## src/rtl/alu_issue_ctrl.sv

```systemverilog
// alu_issue_ctrl: issues one operation at a time to a combinational ALU.
// It holds the operands stable for the op's latency, captures the result and
// Zero flag into a first-word-fall-through FIFO, and keeps issue/zero counters.
module alu_issue_ctrl #(
    parameter int FIFO_DEPTH = 4,
    parameter int MUL_CYCLES = 2,
    parameter int CNT_W      = 16
) (
    input  logic             clk_i,
    input  logic             rst_i,
    input  logic             cmd_valid_i,
    output logic             cmd_ready_o,
    input  logic [2:0]       cmd_op_i,
    input  logic [31:0]      cmd_a_i,
    input  logic [31:0]      cmd_b_i,
    output logic [31:0]      alu_data1_o,
    output logic [31:0]      alu_data2_o,
    output logic [2:0]       alu_ctrl_o,
    input  logic [31:0]      alu_data_i,
    input  logic             alu_zero_i,
    output logic             res_valid_o,
    input  logic             res_ready_i,
    output logic [31:0]      res_data_o,
    output logic             res_zero_o,
    output logic [2:0]       res_op_o,
    output logic             busy_o,
    output logic [CNT_W-1:0] issued_cnt_o,
    output logic [CNT_W-1:0] zero_cnt_o
);

    localparam int PTR_W  = $clog2(FIFO_DEPTH);
    localparam int HOLD_W = (MUL_CYCLES > 1) ? $clog2(MUL_CYCLES) : 1;

    localparam logic [2:0]        OP_MUL   = 3'b110;
    localparam logic [HOLD_W-1:0] HOLD_MUL = HOLD_W'(MUL_CYCLES - 1);
    localparam logic [PTR_W:0]    DEPTH    = (PTR_W + 1)'(FIFO_DEPTH);

    typedef enum logic {
        IDLE,
        EXEC
    } state_t;

    state_t            state;
    state_t            state_next;
    logic [HOLD_W-1:0] hold_cnt;
    logic              accept;
    logic              capture;
    logic              pop;

    logic [PTR_W-1:0]  wr_ptr;
    logic [PTR_W-1:0]  rd_ptr;
    logic [PTR_W:0]    fifo_count;
    logic [31:0]       mem_data [FIFO_DEPTH];
    logic              mem_zero [FIFO_DEPTH];
    logic [2:0]        mem_op   [FIFO_DEPTH];

    // Next-state and handshake decode; ready depends only on state and fill level.
    always_comb begin
        // NOTE: every output of this block gets a default first so no latch is inferred.
        state_next  = state;
        cmd_ready_o = 1'b0;
        accept      = 1'b0;
        capture     = 1'b0;
        case (state)
            IDLE: begin
                cmd_ready_o = (fifo_count < DEPTH);
                accept      = cmd_valid_i && cmd_ready_o;
                if (accept) begin
                    state_next = EXEC;
                end
            end
            EXEC: begin
                if (hold_cnt == '0) begin
                    capture    = 1'b1;
                    state_next = IDLE;
                end
            end
            default: state_next = IDLE;
        endcase
    end

    // State register.
    always_ff @(posedge clk_i) begin
        // NOTE: sequential state uses non-blocking assignments so all registers update together.
        if (rst_i) begin
            state <= IDLE;
        end else begin
            state <= state_next;
        end
    end

    // ALU operand registers, hold counter and status counters.
    always_ff @(posedge clk_i) begin
        if (rst_i) begin
            alu_data1_o  <= '0;
            alu_data2_o  <= '0;
            alu_ctrl_o   <= '0;
            hold_cnt     <= '0;
            issued_cnt_o <= '0;
            zero_cnt_o   <= '0;
        end else begin
            if (accept) begin
                alu_data1_o  <= cmd_a_i;
                alu_data2_o  <= cmd_b_i;
                alu_ctrl_o   <= cmd_op_i;
                hold_cnt     <= (cmd_op_i == OP_MUL) ? HOLD_MUL : '0;
                issued_cnt_o <= issued_cnt_o + CNT_W'(1);
            end else if (state == EXEC && hold_cnt != '0) begin
                hold_cnt <= hold_cnt - HOLD_W'(1);
            end
            if (capture && alu_zero_i) begin
                zero_cnt_o <= zero_cnt_o + CNT_W'(1);
            end
        end
    end

    assign busy_o      = (state == EXEC);
    assign res_valid_o = (fifo_count != '0);
    assign pop         = res_valid_o && res_ready_i;
    assign res_data_o  = mem_data[rd_ptr];
    assign res_zero_o  = mem_zero[rd_ptr];
    assign res_op_o    = mem_op[rd_ptr];

    // Result FIFO: storage, pointers and fill level; push and pop may share an edge.
    always_ff @(posedge clk_i) begin
        if (rst_i) begin
            wr_ptr     <= '0;
            rd_ptr     <= '0;
            fifo_count <= '0;
            // NOTE: storage is cleared on reset because the head outputs read it directly and must be 0.
            for (int i = 0; i < FIFO_DEPTH; i++) begin
                mem_data[i] <= '0;
                mem_zero[i] <= 1'b0;
                mem_op[i]   <= '0;
            end
        end else begin
            if (capture) begin
                mem_data[wr_ptr] <= alu_data_i;
                mem_zero[wr_ptr] <= alu_zero_i;
                mem_op[wr_ptr]   <= alu_ctrl_o;
                wr_ptr           <= wr_ptr + PTR_W'(1);
            end
            if (pop) begin
                rd_ptr <= rd_ptr + PTR_W'(1);
            end
            case ({capture, pop})
                2'b10:   fifo_count <= fifo_count + (PTR_W + 1)'(1);
                2'b01:   fifo_count <= fifo_count - (PTR_W + 1)'(1);
                default: fifo_count <= fifo_count;
            endcase
        end
    end

endmodule

```

## config.mk

```make
export PLATFORM = asap7
export DESIGN_NAME = alu_issue_ctrl
export DESIGN_NICKNAME = d
export VERILOG_FILES = /design/src/rtl/alu_issue_ctrl.sv
export SDC_FILE = /design/constraint.sdc
export NUM_CORES = 1
export LEC_CHECK = 0
export BUFFER_PORTS_ARGS = -buffer_cell BUFx2_ASAP7_75t_R
export CAP_MARGIN = 5
export CORE_UTILIZATION = 52
export CORNER = BC
export CTS_CLUSTER_DIAMETER = 15
export CTS_CLUSTER_SIZE = 30
export DETAILED_ROUTE_END_ITERATION = 12
export MAX_ROUTING_LAYER = M5
export PLACE_DENSITY = 0.85
export SYNTH_ARGS = -nofsm -noshare
export SYNTH_HDL_FRONTEND = slang
export SYNTH_SLANG_ARGS = --single-unit
```

## constraint.sdc

```tcl
# times in ps, capacitances in fF
create_clock -name clk_i -period 217 [get_ports clk_i]
set_input_delay 43.4 -clock clk_i [delete_from_list [all_inputs] [get_ports clk_i]]
set_output_delay 43.4 -clock clk_i [all_outputs]
set_load 2 [all_outputs]
```

## asap7_excerpts/config.mk

```make
# From asap7/config.mk (excerpt)
# The design's config.mk overrides what is set with ?=.
export DONT_USE_CELLS          = *x1p*_ASAP7* *xp*_ASAP7*
export DONT_USE_CELLS          += SDF* ICG*
export IO_PLACER_H             ?= M4
export IO_PLACER_V             ?= M5
export MIN_ROUTING_LAYER       ?= M2
export MIN_CLK_ROUTING_LAYER   ?= M4
export MAX_ROUTING_LAYER       ?= M7
```

## asap7_excerpts/tech.lef

```lef
# From asap7/lef/asap7_tech_1x_201209.lef (excerpt)
LAYER M1
  TYPE ROUTING ;
  DIRECTION VERTICAL ;
  PITCH 0.036 ;
  WIDTH 0.018 ;
END M1
LAYER M2
  TYPE ROUTING ;
  DIRECTION HORIZONTAL ;
  WIDTH 0.018 ;
  PITCH 0.045 0.036 ;
END M2
LAYER M3
  TYPE ROUTING ;
  DIRECTION VERTICAL ;
  PITCH 0.036 ;
  WIDTH 0.018 ;
END M3
LAYER M4
  TYPE ROUTING ;
  DIRECTION HORIZONTAL ;
  PITCH 0.048 ;
  WIDTH 0.024 ;
END M4
LAYER M5
  TYPE ROUTING ;
  DIRECTION VERTICAL ;
  PITCH 0.048 ;
  WIDTH 0.024 ;
END M5
LAYER M6
  TYPE ROUTING ;
  DIRECTION HORIZONTAL ;
  PITCH 0.064 ;
  WIDTH 0.032 ;
END M6
LAYER M7
  TYPE ROUTING ;
  DIRECTION VERTICAL ;
  PITCH 0.064 ;
  WIDTH 0.032 ;
  TYPE ROUTING ;
  DIRECTION VERTICAL ;
END M7
# From asap7/lef/asap7sc7p5t_28_R_1x_220121a.lef (excerpt)
SITE asap7sc7p5t
  CLASS CORE ;
  SIZE 0.054 BY 0.270 ;
END asap7sc7p5t
```

## asap7_excerpts/setRC.tcl

```tcl
# From asap7/setRC.tcl (excerpt)
# kohm/um and fF/um, for estimates until the routed wires are extracted.
set_layer_rc -layer M2 -resistance 4.62311E-02 -capacitance 1.84542E-01
set_layer_rc -layer M3 -resistance 3.63251E-02 -capacitance 1.53955E-01
set_layer_rc -layer M4 -resistance 2.03083E-02 -capacitance 1.89434E-01
set_layer_rc -layer M5 -resistance 1.93005E-02 -capacitance 1.71593E-01
set_layer_rc -layer M6 -resistance 1.18619E-02 -capacitance 1.76146E-01
set_layer_rc -layer M7 -resistance 1.25311E-02 -capacitance 1.47030E-01
set_wire_rc -signal -resistance 3.23151E-02 -capacitance 1.73323E-01
set_wire_rc -clock -resistance 5.13971E-02 -capacitance 1.44549E-01
```

## asap7_excerpts/cells.lib

```liberty
/* Excerpt of the cell library that the flow read, with its values unchanged. Cells: for some kinds
   of gate, the type with the most total area after synthesis (run 1). It also covers part of the
   worst setup path after layout (run 1). Delay tables are given for some arcs of that path. Where
   several tables fit an arc's edges, the slowest sets its delay; tables that set no delay on this
   path are left out. All files have the units and conditions of the first. Everything else is left
   out. */
/* asap7/lib/NLDM/asap7sc7p5t_AO_RVT_FF_nldm_211120.lib.gz */
library (asap7sc7p5t_AO_RVT_FF_nldm_211120) {
  delay_model : table_lookup;
  capacitive_load_unit (1,ff);
  leakage_power_unit : "1pW";
  time_unit : "1ps";
  voltage_unit : "1V";
  nom_temperature : 0;
  nom_voltage : 0.77;
  operating_conditions (PVT_0P77V_0C) {
    process : 1;
    temperature : 0;
    voltage : 0.77;
  }
  lu_table_template (delay_template_7x7_x1) {
    variable_1 : input_net_transition;
    variable_2 : total_output_net_capacitance;
  }
  cell (AO21x1_ASAP7_75t_R) {
    area : 0.08748;
    leakage_power () {
      value : 82.0151;
    }
    pin (Y) {
      direction : output;
      function : "(A1 * A2) + (B)";
      timing () {
        related_pin : "B";
        timing_sense : positive_unate;
        timing_type : combinational;
        when : "(!A1 * A2)";
        cell_fall (delay_template_7x7_x1) {
          index_1 ("5, 10, 20, 40, 80, 160, 320");
          index_2 ("0.72, 1.44, 2.88, 5.76, 11.52, 23.04, 46.08");
          values ( \
            "14.9859, 17.1689, 20.9613, 27.8794, 41.2786, 67.9014, 121.083", \
            "16.1007, 18.2854, 22.0666, 28.9953, 42.4014, 69.0261, 122.209", \
            "18.1893, 20.3957, 24.1997, 31.1317, 44.5267, 71.1549, 124.335", \
            "21.4145, 23.7052, 27.5874, 34.5734, 48.0512, 74.688, 127.859", \
            "26.231, 28.6314, 32.6428, 39.769, 53.2913, 80.0352, 133.199", \
            "33.7709, 36.3984, 40.5847, 47.8101, 61.3779, 88.0961, 141.433", \
            "45.2899, 48.1824, 52.787, 60.49, 74.245, 101.124, 154.347" \
          );
        }
      }
    }
    pin (A1) {
      direction : input;
      capacitance : 0.620008;
    }
    pin (A2) {
      direction : input;
      capacitance : 0.634173;
    }
    pin (B) {
      direction : input;
      capacitance : 0.634463;
    }
  }
}
/* asap7/lib/NLDM/asap7sc7p5t_INVBUF_RVT_FF_nldm_220122.lib.gz */
library (asap7sc7p5t_INVBUF_RVT_FF_nldm_211120) {
  lu_table_template (delay_template_7x7_x1) {
    variable_1 : input_net_transition;
    variable_2 : total_output_net_capacitance;
  }
  cell (BUFx3_ASAP7_75t_R) {
    area : 0.08748;
    pin (Y) {
      direction : output;
      function : "A";
      timing () {
        related_pin : "A";
        timing_sense : positive_unate;
        timing_type : combinational;
        cell_fall (delay_template_7x7_x1) {
          index_1 ("5, 10, 20, 40, 80, 160, 320");
          index_2 ("1.44, 2.88, 5.76, 11.52, 23.04, 46.08, 92.16");
          values ( \
            "12.1753, 13.7857, 16.5021, 21.2998, 30.376, 48.2728, 83.9723", \
            "13.7892, 15.4008, 18.1104, 22.91, 31.9999, 49.9048, 85.5989", \
            "16.8735, 18.4813, 21.196, 26.0084, 35.091, 52.977, 88.6855", \
            "21.4569, 23.1935, 26.0286, 30.9357, 40.0614, 57.9568, 93.6266", \
            "27.9178, 29.7985, 32.795, 37.8172, 47.0131, 64.9496, 100.498", \
            "36.7644, 38.8452, 42.1467, 47.4446, 56.6964, 74.5096, 110.114", \
            "49.6091, 51.953, 55.6697, 61.3955, 71.0156, 88.8578, 124.479" \
          );
        }
      }
    }
    pin (A) {
      direction : input;
      capacitance : 0.693513;
    }
  }
  cell (INVx1_ASAP7_75t_R) {
    area : 0.04374;
    leakage_power () {
      value : 32.6162;
    }
    pin (Y) {
      direction : output;
      function : "!A";
    }
    pin (A) {
      direction : input;
      capacitance : 0.683716;
    }
  }
}
/* asap7/lib/NLDM/asap7sc7p5t_OA_RVT_FF_nldm_211120.lib.gz */
library (asap7sc7p5t_OA_RVT_FF_nldm_211120) {
  lu_table_template (delay_template_7x7_x1) {
    variable_1 : input_net_transition;
    variable_2 : total_output_net_capacitance;
  }
  cell (OA211x2_ASAP7_75t_R) {
    area : 0.11664;
    leakage_power () {
      value : 109.87;
    }
    pin (Y) {
      direction : output;
      function : "(A1 * B * C) + (A2 * B * C)";
      timing () {
        related_pin : "B";
        timing_sense : positive_unate;
        timing_type : combinational;
        when : "(A1 * A2 * C)";
        cell_fall (delay_template_7x7_x1) {
          index_1 ("5, 10, 20, 40, 80, 160, 320");
          index_2 ("1.44, 2.88, 5.76, 11.52, 23.04, 46.08, 92.16");
          values ( \
            "25.5709, 28.4498, 33.0229, 40.6906, 54.6497, 81.6411, 135.344", \
            "27.1545, 30.0301, 34.6137, 42.2793, 56.2518, 83.2508, 136.919", \
            "30.2822, 33.1619, 37.7473, 45.4664, 59.4371, 86.4662, 140.152", \
            "37.2423, 40.0897, 44.6696, 52.339, 66.1468, 93.1346, 146.809", \
            "48.6831, 51.7503, 56.5542, 64.3494, 78.3568, 105.297, 158.872", \
            "65.2794, 68.6959, 73.9071, 82.1731, 96.3258, 123.216, 176.919", \
            "90.0987, 93.9446, 99.7867, 108.586, 123.282, 150.49, 204.032" \
          );
        }
      }
    }
    pin (A1) {
      direction : input;
      capacitance : 0.541166;
    }
    pin (A2) {
      direction : input;
      capacitance : 0.570419;
    }
    pin (B) {
      direction : input;
      capacitance : 0.437017;
    }
    pin (C) {
      direction : input;
      capacitance : 0.447261;
    }
  }
}
/* asap7/lib/NLDM/asap7sc7p5t_SEQ_RVT_FF_nldm_220123.lib */
library (asap7sc7p5t_SEQ_RVT_FF_nldm_220123) {
  cell (DFFHQNx1_ASAP7_75t_R) {
    area : 0.2916;
    leakage_power () {
      value : 150.698;
    }
    pin (QN) {
      direction : output;
      function : "IQN";
    }
    pin (CLK) {
      direction : input;
      capacitance : 0.52201;
    }
    pin (D) {
      direction : input;
      capacitance : 0.62135;
    }
    ff (IQN,IQNN) {
      clocked_on : "CLK";
      next_state : "!D";
    }
  }
}
```

======== Word level (Yosys, flattened, before mapping) ========
Memories as Yosys holds them, arrays and structs flattened. A register that Yosys moved wholly into a read port is not among the register bits.
Cells that the tools add are included.
storage, ports and cells
  memories kept ........................... 3
  register bits ........................... 108
  bits of input ports ..................... 104
  logic and storage cells ................. 66
  bits in writable memories ............... 144
memories
  memory    words  bits a word  read ports  clocked after Yosys merged registers in  write ports  RTL line  source
  mem_data  4      32           1           1                                        4            53        logic [31:0] mem_data [FIFO_DEPTH];
  mem_op    4      3            1           1                                        4            55        logic [2:0] mem_op [FIFO_DEPTH];
  mem_zero  4      1            1           1                                        4            54        logic mem_zero [FIFO_DEPTH];
operators by class
  reductions and logical operators ........ 10
  add/sub/neg operators ................... 7
  order comparisons ....................... 1
  equal/unequal tests ..................... 3
  bitwise logic cells ..................... 1
  muxes and demuxes ....................... 31
operator list
  operator                 count
  $add A16 B1 Y16 const B  2
  $mux W32                 1
  $reduce_or A32 Y1        1
  $mux W1                  18
  $mux W2                  9
  $pmux W3 S2              1
  $add A2 B1 Y2 const B    2
  $logic_and A1 B1 Y1      4
  $reduce_bool A2 Y1       2
  $add A3 B1 Y3 const B    1
  $eq A3 B3 Y1 const B     1
  $lt A3 B3 Y1 const B     1
  $mux W3                  1
  $reduce_bool A3 Y1       1
  $reduce_or A3 Y1         1
  $sub A3 B1 Y3 const B    1
  $eq A2 B1 Y1 const B     1
  $eq A2 B2 Y1 const B     1
  $pmux W1 S2              1
  $not A1 Y1               1
  $reduce_or A1 Y1         1
  $sub A1 B1 Y1 const B    1

======== Depth between registers and ports, before layout ========
Gate-level depths: netlist (run 1).
  depth in word-level cells ............... 7
  gate-level depth with buffers ........... 8
  gate-level depth less buffers ........... 5

======== Least setup slack after synthesis (run 1) ========
No wires, ideal clock.
  path type ............................... reg2reg
  start point ............................. reg hold_cnt
  end point ............................... reg zero_cnt_o[14]
  cell stages (with the launch flop) ...... 7
  setup slack ............................. 14.2 ps
  clock period less this slack ............ 202.8 ps
  arrival ................................. 187.4 ps
  buffers on the path ..................... 1
  path through ............................ DFFHQNx1 > INVx1 > OR5x1 > BUFx3 > OR4x2 > OR4x1 > NAND2x1
on the way
  word-level cells in the longest chain between the ends .. 3
RTL lines
  element                 RTL line  source
  start, declared         45        logic [HOLD_W-1:0] hold_cnt;
  start signal, assigned  106       hold_cnt <= (cmd_op_i == OP_MUL) ? HOLD_MUL : '0;
  start signal, assigned  109       hold_cnt <= hold_cnt - HOLD_W'(1);
  $mux W1                 73        if (hold_cnt == '0) begin
  $mux W1                 64        case (state)
  $logic_and A1 B1 Y1     111       if (capture && alu_zero_i) begin
  end signal, assigned    112       zero_cnt_o <= zero_cnt_o + CNT_W'(1);
  end, declared           28        output logic [CNT_W-1:0] zero_cnt_o
Every way passes these cells.
A chain may end at the register's enable or synchronous reset.

======== Use of the excerpt's cells after synthesis (run 1) ========
instances and area
  library cell      count  area (µm²)
  DFFHQNx1          254    74.066
  OA211x2           138    16.096
  AO21x1            111    9.710
  INVx1             179    7.829
  BUFx3             10     0.875
  other types (26)  590    56.133
  all cells         1282   164.710

======== Cell delays on the worst setup path of the routed design (run 1) ========
Extracted parasitics: loads include the wires, and delays are computed at the effective capacitance, not at the whole load.
launch
  path type ............................... reg2out
  launch clock arrival .................... 68.8 ps
arc by arc
  library cell  pins       edge in and out  wire delay to the input (ps)  slew at the input (ps)  output load (fF)  cell delay (ps)  output arrival (ps)
  DFFHQNx3      CLK to QN  rise to rise     0.0                           26.4                    6.07              58.0             126.8
  BUFx12f       A to Y     rise to rise     0.3                           27.7                    15.17             19.1             146.2
  BUFx12f       A to Y     rise to rise     2.9                           16.2                    20.85             17.5             166.7
  NAND2x1       B to Y     rise to fall     5.1                           23.2                    0.69              7.7              179.4
  OA211x2       B to Y     fall to fall     0.1                           9.6                     0.71              25.6             205.1
  AO21x1        B to Y     fall to fall     0.1                           9.8                     0.72              16.0             221.1
  BUFx3         A to Y     fall to fall     0.0                           8.6                     2.16              14.1             235.2
at the end point
  arrival ................................. 235.4 ps
  required time ........................... 173.6 ps
  setup slack ............................. -61.8 ps

==> results of run 1 <==
## stage by stage
step,hold WS (ps),instances
6_report,2.35,1663
5_1_grt,0.0571,1663
4_1_cts,0.884,1655
3_5_place_dp,39.4,1599
3_3_place_gp,38.9,1599
2_1_floorplan,38.2,1282
## registers in the layout, indices dropped and copies added (netlist names), named ones only
| name | cells |
|---|---|
| mem_data | 128 |
| alu_data1_o | 32 |
| alu_data2_o | 32 |
| issued_cnt_o | 16 |
| zero_cnt_o | 16 |
| mem_op | 12 |
| mem_zero | 4 |
| alu_ctrl_o | 3 |
| fifo_count | 3 |
| rd_ptr | 2 |
| wr_ptr | 2 |
| busy_o | 1 |
| hold_cnt | 1 |
## path summary, 6_finish.rpt
path              cells after the start                      endpoint
setup / recovery                      6                res_data_o[19]
hold / removal                        3  mem_data[0][7]$_SDFFCE_PN0P_
setup reg to reg                      5   zero_cnt_o[14]$_SDFFE_PP0P_
hold reg to reg                       1    mem_op[2][1]$_SDFFCE_PN0P_
## tightest hold or removal path: stages
cell	delay (ps)
BUFx2	10
BUFx2	15
AO21x1	15
## repair_timing
action	in CTS	in global routing
gates cloned	1	0
pin swaps	0	2
gates resized for setup	19	9
setup buffers	4	1
hold buffers	34	7
setup endpoints to repair	38	37
hold endpoints to repair	130	9
## power breakdown
part	internal [mW]	switching, mW
clock network	0.268	0.547
registers	1.86	0.0437
logic	0.345	0.361
## cells by family after synthesis
| group | count (synthesis) | share of synthesized area |
|---|---|---|
| xor gates and xnor gates | 16 | 0.0157 |
| and+or+nand+nor | 323 | 0.177 |
| AOI/OAI and AO/OA | 405 | 0.261 |
| DFF | 254 | 0.450 |
| buffers and inverters | 284 | 0.0961 |
## cell type report
cell class,instances,area [sq um],share of cell area
clock buffer,15,2.20,0.0115
timing repair buffer,338,27.8,0.145
sequential,254,74.1,0.388
inverter,180,7.93,0.0415
clock inverter,2,0.467,0.00244
multi-input combinational,744,75.0,0.392
tap,130,3.79,0.0198
## layout by cell type (no fill, tap or decap), types with 2 or more instances in the layout
master	instances
XNOR2x2	15
BUFx6f	15
OR4x1	11
OA21x2	68
AND3x1	57
BUFx2	264
OR5x1	7
BUFx3	55
DFFHQNx2	2
OA211x2	138
DFFHQNx1	251
AND4x1	6
AO32x1	3
BUFx4	3
OR3x1	19
OR4x2	4
OR2x2	70
INVx3	2
INVx1	178
NAND2x2	3
NAND2x1	82
AOI21x1	2
AO21x1	111
BUFx12f	3
OAI21x1	83
NOR2x1	39
BUFx8	10
AND2x2	19
## per-layer routing
metal,wire [microns],track usage
M4,487,0.0546
M3,1520,0.194
M5,126,0.0216
M2,1260,0.232
M6,0,-
M7,0,-
==> run_results.csv, run 1 <==
group,metric,value,unit
cells_and_area,fill_cells,1531,
critical_path,cp_max_fo,22,
clock_network,clock-sinks,254,
critical_path,r2r_setup_slack,16,ps
power,power.total,3.43,mW
flow_run,drv_cap,0,
place,pre_cts_ws,3.64,ps
drt,via_per_inst,7.16,
outcome,status,"finished with violations",
hold_path,hp-class,"in -> reg",
floorplanning,initial_core_util,0.528,
synthesis,synth_top_area_share,0.450,
clock_network,root_buffer,"BUFx4",
floorplanning,die_y,19.8,microns
critical_path,startpoint_type,"flop",
sta,fmax,3.59,GHz
cells_and_area,drive_gt1_frac,0.445,
drt,firstDrtPassIters,4,
cells_and_area,fin_area,191,sq um
critical_path,crit_path_top_delay_cell,"DFFHQNx3",
clock_network,path_clk_slew,26,ps
sta,rsz0062_at_grt,"yes",
grt,grt_usage,0.133,
place,port_buffers,241,
grt,overflow,0,
synthesis,yosysSeqAreaShare,0.450,
cells_and_area,finish.net_count,1634,
critical_path,end_kind,"output pin",
grt,grt_start_max_net_pins,87,
sta,worst_pin_slew,181,ps
hold_path,hp-start,"alu_data_i[7]",
floorplanning,ios,242,
sta,drv_slew,0,
cells_and_area,post-route-util,0.613,
sta,fin_worst_skew,5.44,ps
power,p_leak,133,nW
drt,drc_errors,0,
clock_network,clock_latency,69,ps
drt,wl_per_cell,2.04,microns
power,p_per_area,17900,mW/mm^2
synthesis,netlist_top_cells_count,"DFFHQNx1 (254), INVx1 (179), OA211x2 (138), AO21x1 (111), BUFx2 (90)",
power,peakVddDrop,0.00656,V
sta,layout_setup_ws,-61.8,ps
synthesis,synth_flop_cell,"DFFHQNx1",
synthesis,yosys_warnings,1,
drt,first_iter_violations,324,
sta,setup_viol,36,
sta,fin_crit_sh,1.28,
synthesis,avgSynthCellArea,0.128,sq um
cells_and_area,diodes,0,
critical_path,critical_path_class,"reg -> out",
synthesis,ys_ff_latch,254,
grt,grt_pass1_wl,5310,microns
critical_path,cp_slowest_stage_delay,58,ps
floorplanning,coreArea,312,sq um
sta,slew_headroom,0.435,
drt,drtAntennaViolNets,0,
clock_network,cts_buffers,12,
floorplanning,rows,65,
outcome,violations,"setup timing",
drt,wirelength,3390,microns
synthesis,synth.area.top_cells,"DFFHQNx1 (45%), OA211x2 (9.8%), AO21x1 (5.9%)",
clock_network,clock_path_buffers,3,
floorplanning,dieArea,392,sq um
synthesis,post-synth-top-count-cell,"DFFHQNx1",
critical_path,cp_top_family,"flip-flops",
floorplanning,die_w,19.8,microns
critical_path,worstReg2RegStart,"zero_cnt_o[2]$_SDFFE_PP0P_",
grt,grt_pass1_vias,11200,
sta,finalHoldViolCount,0,
sta,period_minus_slack,279,ps
drt,num_vias,11900,
sta,final.setup.tns,-2034,ps
critical_path,worstPathRequired,174,ps
synthesis,synth.largest_area_cell,"DFFHQNx1",
critical_path,arrival,235,ps
cells_and_area,area_growth_syn_to_layout,16.1,%
critical_path,worstPathCellList,"BUFx12f, BUFx12f, NAND2x1, OA211x2, AO21x1, BUFx3",
place,dpl_cell_area,184,sq um
clock_network,h-tree-depth,1,
clock_network,cts_tree,"built",
synthesis,synth_area,165,sq um
synthesis,synthCells,1282,
place,dpl.hpwl,2340,microns
synthesis,synth_cell_type_count,31,
synthesis,async_flop_share,0,
synthesis,synth_nets,1386,
place,place.gp.congestion,0.635,
critical_path,cp_common_cell,"BUFx12f",
critical_path,critPathBufInv,3,
No activity file was read; power rests on OpenSTA's default activity.
==> run 2, diff against run 1 <==
--- a/config.mk
+++ b/config.mk
@@ -14,6 +14,7 @@
 export DETAILED_ROUTE_END_ITERATION = 12
 export MAX_ROUTING_LAYER = M5
 export PLACE_DENSITY = 0.85
+export SETUP_SLACK_MARGIN = 15.0
 export SYNTH_ARGS = -nofsm -noshare
 export SYNTH_HDL_FRONTEND = slang
 export SYNTH_SLANG_ARGS = --single-unit
==> run 2 against run 1 <==
  * The flow still finishes with violations (setup timing)
  * Via count rose by 2.3%
  * First-iteration DRC count increased by 4.6%
  * Sequential power hardly changed
  * Design area is 1.6% higher
  * Fmax grew 2.0%
  * Sequential share of layout area is 0.56 points lower
  * Clock power grew 0.7%
  * Global-route usage up 0.39 points
  * Core utilization is 0.97 points higher
  * Critical endpoint is now res_data_o[15]
  * Largest cell class unchanged
==> run_results.csv, run 2 (synthesis gave the netlist of run 1 again) <==
group,metric,value,unit
outcome,status,"finished with violations",
outcome,violations,"setup timing",
hold_path,hp-class,"in -> reg",
power,combPwrFrac,0.215,
critical_path,critical_path_class,"reg -> out",
drt,wirelength,3510,microns
drt,first_iter_violations,339,
critical_path,ff2ff_path_depth,5,
drt,wl_m2,1260,microns
sta,finalHoldViolCount,0,
clock_network,clock_path_buffers,3,
critical_path,end_kind,"output pin",
hold_path,hp-start,"alu_data_i[20]",
clock_network,cts_buffers,12,
grt,grt_usage,0.137,
drt,m4_length,507,microns
sta,rsz0062_at_grt,"yes",
critical_path,cp_slowest_stage_delay,59,ps
grt,grt_pass1_wl,5470,microns
power,p_per_area,17900,mW/mm^2
sta,timing.hold.ws,2.45,ps
critical_path,cp_top_family,"flip-flops",
cells_and_area,area_growth_syn_to_layout,17.9,%
critical_path,worstPathRequired,174,ps
sta,drv_slew,0,
floorplanning,dieArea,392,sq um
sta,fmax,3.66,GHz
drt,wl_per_cell,2.08,microns
floorplanning,initial_core_util,0.528,
grt,overflow,0,
power,seqPwrFrac,0.549,
power,power.total,3.47,mW
cells_and_area,diodes,0,
floorplanning,rows,65,
clock_network,clock_latency,69,ps
power,p_clk_frac,0.237,
cells_and_area,largest-register,"mem_data",
drt,drtAntennaViolNets,0,
cells_and_area,reg_top3,"mem_data (128), alu_data1_o (32), alu_data2_o (32)",
grt,grt_pass1_vias,11300,
cells_and_area,multi_input_area,75.1,sq um
cells_and_area,regArea,74.2,sq um
clock_network,root_buffer,"BUFx4",
power,netSwitchingPower,0.965,mW
place,dp.cells,1591,
sta,layout_setup_ws,-56.3,ps
sta,fin_worst_skew,5.52,ps
floorplanning,ios,242,
power,peakVddDrop,0.00677,V
sta,slew_headroom,0.535,
cells_and_area,fill_cells,1513,
grt,grt_start_max_net_pins,75,
clock_network,cts_tree,"built",
cells_and_area,finish.net_count,1657,
clock_network,h-tree-depth,1,
critical_path,worstReg2RegStart,"fifo_count[2]$_SDFFE_PP0P_",
critical_path,r2r_end,"alu_data1_o[8]$_SDFFE_PP0P_",
place,place.gp.congestion,0.626,
cells_and_area,drive_gt1_frac,0.460,
hold_path,whs_path_depth,3,
sta,worst_pin_slew,149,ps
floorplanning,coreArea,312,sq um
critical_path,startpoint_type,"flop",
place,pre_cts_ws,5.90,ps
power,intPower,2.51,mW
clock_network,path_clk_slew,25,ps
drt,dr_wl_m3,1630,microns
drt,drc_errors,0,
cells_and_area,mostFrequentLayoutCells,"BUFx2 (249), DFFHQNx1 (246), INVx1 (174)",
drt,via_per_inst,7.23,
power,p_sw_frac,0.278,
sta,setup_viol,36,
flow_run,drv_cap,0,
critical_path,arrival,230,ps
place,port_buffers,241,
cells_and_area,largest_reg_flops,128,
place,dpl.hpwl,2270,microns
clock_network,clock-sinks,254,
floorplanning,die_w,19.8,microns
power,p_leak,138,nW
cells_and_area,final-instance-count-excl-fill,1686,
critical_path,worstPathCellList,"BUFx12f, BUFx6f, OA211x2, AO21x1, BUFx2",
hold_path,hold-path-endpoint,"mem_data[0][20]$_SDFFCE_PN0P_",
floorplanning,die_y,19.8,microns
critical_path,critPathBufInv,3,
cells_and_area,final_common_cell,"BUFx2",
sta,fin_crit_sh,1.26,
drt,num_vias,12200,
sta,period_minus_slack,273,ps
critical_path,cp_max_fo,18,
drt,firstDrtPassIters,4,
cells_and_area,post-route-util,0.623,
critical_path,r2r_setup_slack,11,ps
critical_path,crit_path_top_delay_cell,"DFFHQNx3",
==> run 2: layout make-up <==
type | count | share of cell area
inverter | 180 | 0.0412
sequential | 254 | 0.382
tap | 130 | 0.0195
clock buffer | 16 | 0.0117
timing repair buffer | 361 | 0.158
clock inverter | 1 | 0.00113
multi-input combinational | 744 | 0.387
==> run 2: power by group through the flow <==
stage | clock network (mW) | logic [mW] | registers [mW]
final | 0.821 | 0.745 | 1.90
after global routing | 0.868 | 0.776 | 1.91
after CTS | 0.824 | 0.737 | 1.90
after detailed placement | 0 | 0.655 | 1.98
after global placement | 0 | 0.650 | 1.98
after floorplan | 0 | 0.491 | 1.97
==> run 2: metal layers <==
| layer | GRT usage | share of wire | vias up |
|---|---|---|---|
| M3 | 0.208 | 0.46 | 813 |
| M4 | 0.0520 | 0.14 | 126 |
| M1 | - | - | 4797 |
| M5 | 0.0190 | 0.034 | 0 |
| M2 | 0.236 | 0.36 | 6452 |
| M7 | - | 0 | - |
| M6 | - | 0 | 0 |
==> run 2: tightest hold or removal path, delay by kind of cell <==
kind | cells | cell delay (ps)
compound gates | 1 | 15
buf+inv | 2 | 25
==> run 2: stage by stage <==
stage | setup TNS, ps | instance area, sq um
2_1_floorplan | 0 | 165
3_3_place_gp | 0 | 183
3_5_place_dp | 0 | 183
4_1_cts | -1961 | 192
5_1_grt | -2249 | 194
6_report | -1940 | 194
==> run 2: timing repair <==
action,4_1_cts,5_1_grt
setup buffers,12,13
pin swaps,2,8
gates resized for setup,67,20
cloned,10,0
hold buffers,36,7
endpoints found under the hold margin,131,13
setup endpoints to repair,43,59
==> run 2: worst max path at each step <==
stage / start / end / slack (ps) / cells after the start
5_1_grt: flop / res_data_o[0] / -65 / 6
3_3_place_gp: alu_zero_i / zero_cnt_o[14]$_SDFFE_PP0P_ / 5 / 6
3_5_place_dp: alu_zero_i / zero_cnt_o[14]$_SDFFE_PP0P_ / 6 / 6
4_1_cts: flop / res_op_o[1] / -57 / 6
2_1_floorplan: zero_cnt_o[10]$_SDFFE_PP0P_ / zero_cnt_o[14]$_SDFFE_PP0P_ / 15 / 5
6_report: flop / res_data_o[15] / -56 / 5
==> run 3, diff against run 2 <==
--- a/config.mk
+++ b/config.mk
@@ -7,13 +7,13 @@
 export LEC_CHECK = 0
 export BUFFER_PORTS_ARGS = -buffer_cell BUFx2_ASAP7_75t_R
 export CAP_MARGIN = 5
-export CORE_UTILIZATION = 52
+export CORE_UTILIZATION = 35
 export CORNER = BC
 export CTS_CLUSTER_DIAMETER = 15
 export CTS_CLUSTER_SIZE = 30
 export DETAILED_ROUTE_END_ITERATION = 12
 export MAX_ROUTING_LAYER = M5
-export PLACE_DENSITY = 0.85
+export PLACE_DENSITY = 0.64
 export SETUP_SLACK_MARGIN = 15.0
 export SYNTH_ARGS = -nofsm -noshare
 export SYNTH_HDL_FRONTEND = slang
==> run 3 against run 2 <==
  * The run still ends with setup timing unresolved
  * Flip-flop and latch count did not move
  * Fmax decreased by 0.17%
  * Design area is 2.0% higher
  * Register-to-register slack better by 4 ps
  * Critical path depth increased by 2
  * Final cell count grew 1.1%
  * Worst hold slack better by 4.6 ps
  * Largest cell class unchanged
==> run_results.csv, run 3 (synthesis gave the netlist of run 1 again) <==
group,metric,value,unit
outcome,status,"finished with violations",
outcome,violations,"setup timing",
sta,drv_slew,0,
power,seqPwrFrac,0.504,
cells_and_area,fill_cells,2243,
sta,layout_setup_ws,-56.7,ps
sta,final.setup.tns,-1840,ps
critical_path,cp_max_fo,5,
critical_path,critical_path_class,"reg -> out",
floorplanning,rows,80,
clock_network,h-tree-depth,1,
flow_run,drv_cap,0,
grt,grt_pass1_wl,5720,microns
clock_network,clock_path_buffers,3,
clock_network,root_buffer,"BUFx8",
cells_and_area,final_common_cell,"DFFHQNx1",
cells_and_area,area_growth_syn_to_layout,20.3,%
drt,wirelength,3790,microns
hold_path,hp-start,"alu_data_i[17]",
drt,first_iter_violations,237,
sta,period_minus_slack,274,ps
cells_and_area,largest_reg_flops,128,
critical_path,worstPathRequired,174,ps
power,peakVddDrop,0.0118,V
sta,slew_headroom,0.319,
floorplanning,initial_core_util,0.352,
floorplanning,ios,242,
drt,firstDrtPassIters,4,
place,place.gp.congestion,0.629,
drt,via_per_inst,6.96,
critical_path,r2r_setup_slack,15,ps
cells_and_area,multi_input_area,75.5,sq um
power,p_clk_frac,0.295,
critical_path,startpoint_type,"flop",
sta,fmax,3.65,GHz
cells_and_area,reg_top3,"mem_data (128), alu_data1_o (32), alu_data2_o (32)",
floorplanning,dieArea,561,sq um
grt,grt_start_max_net_pins,111,
sta,fin_worst_skew,5.44,ps
hold_path,hp-class,"in -> reg",
sta,worst_pin_slew,218,ps
floorplanning,die_y,23.7,microns
clock_network,path_clk_slew,19,ps
critical_path,worstReg2RegStart,"busy_o$_SDFF_PP0_",
critical_path,end_kind,"output pin",
power,p_sw_frac,0.271,
drt,drtAntennaViolNets,0,
clock_network,cts_buffers,12,
cells_and_area,finish.net_count,1645,
drt,wl_m2,1510,microns
clock_network,cts_tree,"built",
drt,dr_wl_m3,1720,microns
power,p_leak,144,nW
drt,m4_length,437,microns
place,dpl.hpwl,2510,microns
floorplanning,coreArea,468,sq um
hold_path,hold-path-endpoint,"mem_data[0][17]$_SDFFCE_PN0P_",
critical_path,arrival,230,ps
power,netSwitchingPower,1.03,mW
clock_network,clock_latency,62,ps
cells_and_area,diodes,0,
power,intPower,2.78,mW
critical_path,r2r_end,"alu_data2_o[19]$_SDFFE_PP0P_",
cells_and_area,largest-register,"mem_data",
drt,drc_errors,0,
drt,routed.top_layer,"M5",
grt,overflow,0,
sta,finalHoldViolCount,0,
power,combPwrFrac,0.201,
hold_path,whs_path_depth,3,
clock_network,clock-sinks,254,
grt,grt_pass1_vias,11200,
floorplanning,die_w,23.7,microns
cells_and_area,mostFrequentLayoutCells,"DFFHQNx1 (250), BUFx2 (247), INVx1 (176)",
cells_and_area,drive_gt1_frac,0.456,
critical_path,ff2ff_path_depth,5,
cells_and_area,post-route-util,0.424,
drt,wl_per_cell,2.22,microns
sta,setup_viol,36,
cells_and_area,regArea,74.1,sq um
grt,grt_usage,0.0999,
drt,num_vias,11900,
place,port_buffers,241,
sta,fin_crit_sh,1.26,
sta,rsz0062_at_grt,"yes",
power,p_per_area,19200,mW/mm^2
## run 3: critical path, cell delays in order, from the launching register on
cell	delay, ps
DFFHQNx3	52
BUFx6f	17
BUFx12f	15
BUFx12f	14
NAND2x2	6
OA211x2	25
AO21x1	18
BUFx3	15
## run 3: layer usage
layer  GRT usage  vias up
M1             -     4771
M2         0.175     6349
M3         0.148      638
M4        0.0380      116
M5        0.0145        0
M6             -        0
M7             -        -
## run 3: through the flow
step	worst slack, ps	total power [mW]	cells	area [sq um]	hold slack [ps]
finish	-56.7	3.81	1705	198	7.08
global route	-63.9	3.91	1705	198	3.77
CTS	-54.5	3.78	1687	194	5.16
detailed placement	4.49	2.66	1630	185	40.3
global placement	4.90	2.66	1630	185	40.1
floorplan	15.4	2.46	1282	165	38.2
## run 3: power groups by stage
stage	sequential, mW	clock (mW)	combinational [mW]
2_1_floorplan	1.97	0	0.491
4_1_cts	1.92	1.14	0.718
5_1_grt	1.92	1.18	0.801
3_5_place_dp	1.98	0	0.681
3_3_place_gp	1.98	0	0.680
6_report	1.92	1.12	0.765
## run 3: worst max path at each step
| stage | end | slack (ps) |
|---|---|---|
| after detailed placement | zero_cnt_o[14]$_SDFFE_PP0P_ | 4 |
| final | res_data_o[22] | -57 |
| after global placement | zero_cnt_o[14]$_SDFFE_PP0P_ | 5 |
| after floorplan | zero_cnt_o[14]$_SDFFE_PP0P_ | 15 |
| after global routing | res_data_o[8] | -64 |
| after CTS | res_data_o[5] | -55 |
## run 3: final cells by class
| class | instances | area share |
|---|---|---|
| multi-input combinational | 744 | 0.381 |
| clock inverter | 1 | 0.00191 |
| inverter | 180 | 0.0402 |
| clock buffer | 17 | 0.0203 |
| sequential | 254 | 0.374 |
| timing repair buffer | 349 | 0.159 |
| tap | 160 | 0.0235 |
## run 3: timing repair
| action | in CTS | in global routing |
|---|---|---|
| cloned | 2 | 13 |
| gates resized for setup | 32 | 57 |
| hold buffers | 32 | 0 |
| pin swaps | 8 | 10 |
| setup endpoints to repair | 38 | 102 |
| setup buffers | 5 | 5 |
| endpoints found under the hold margin | 99 | 0 |
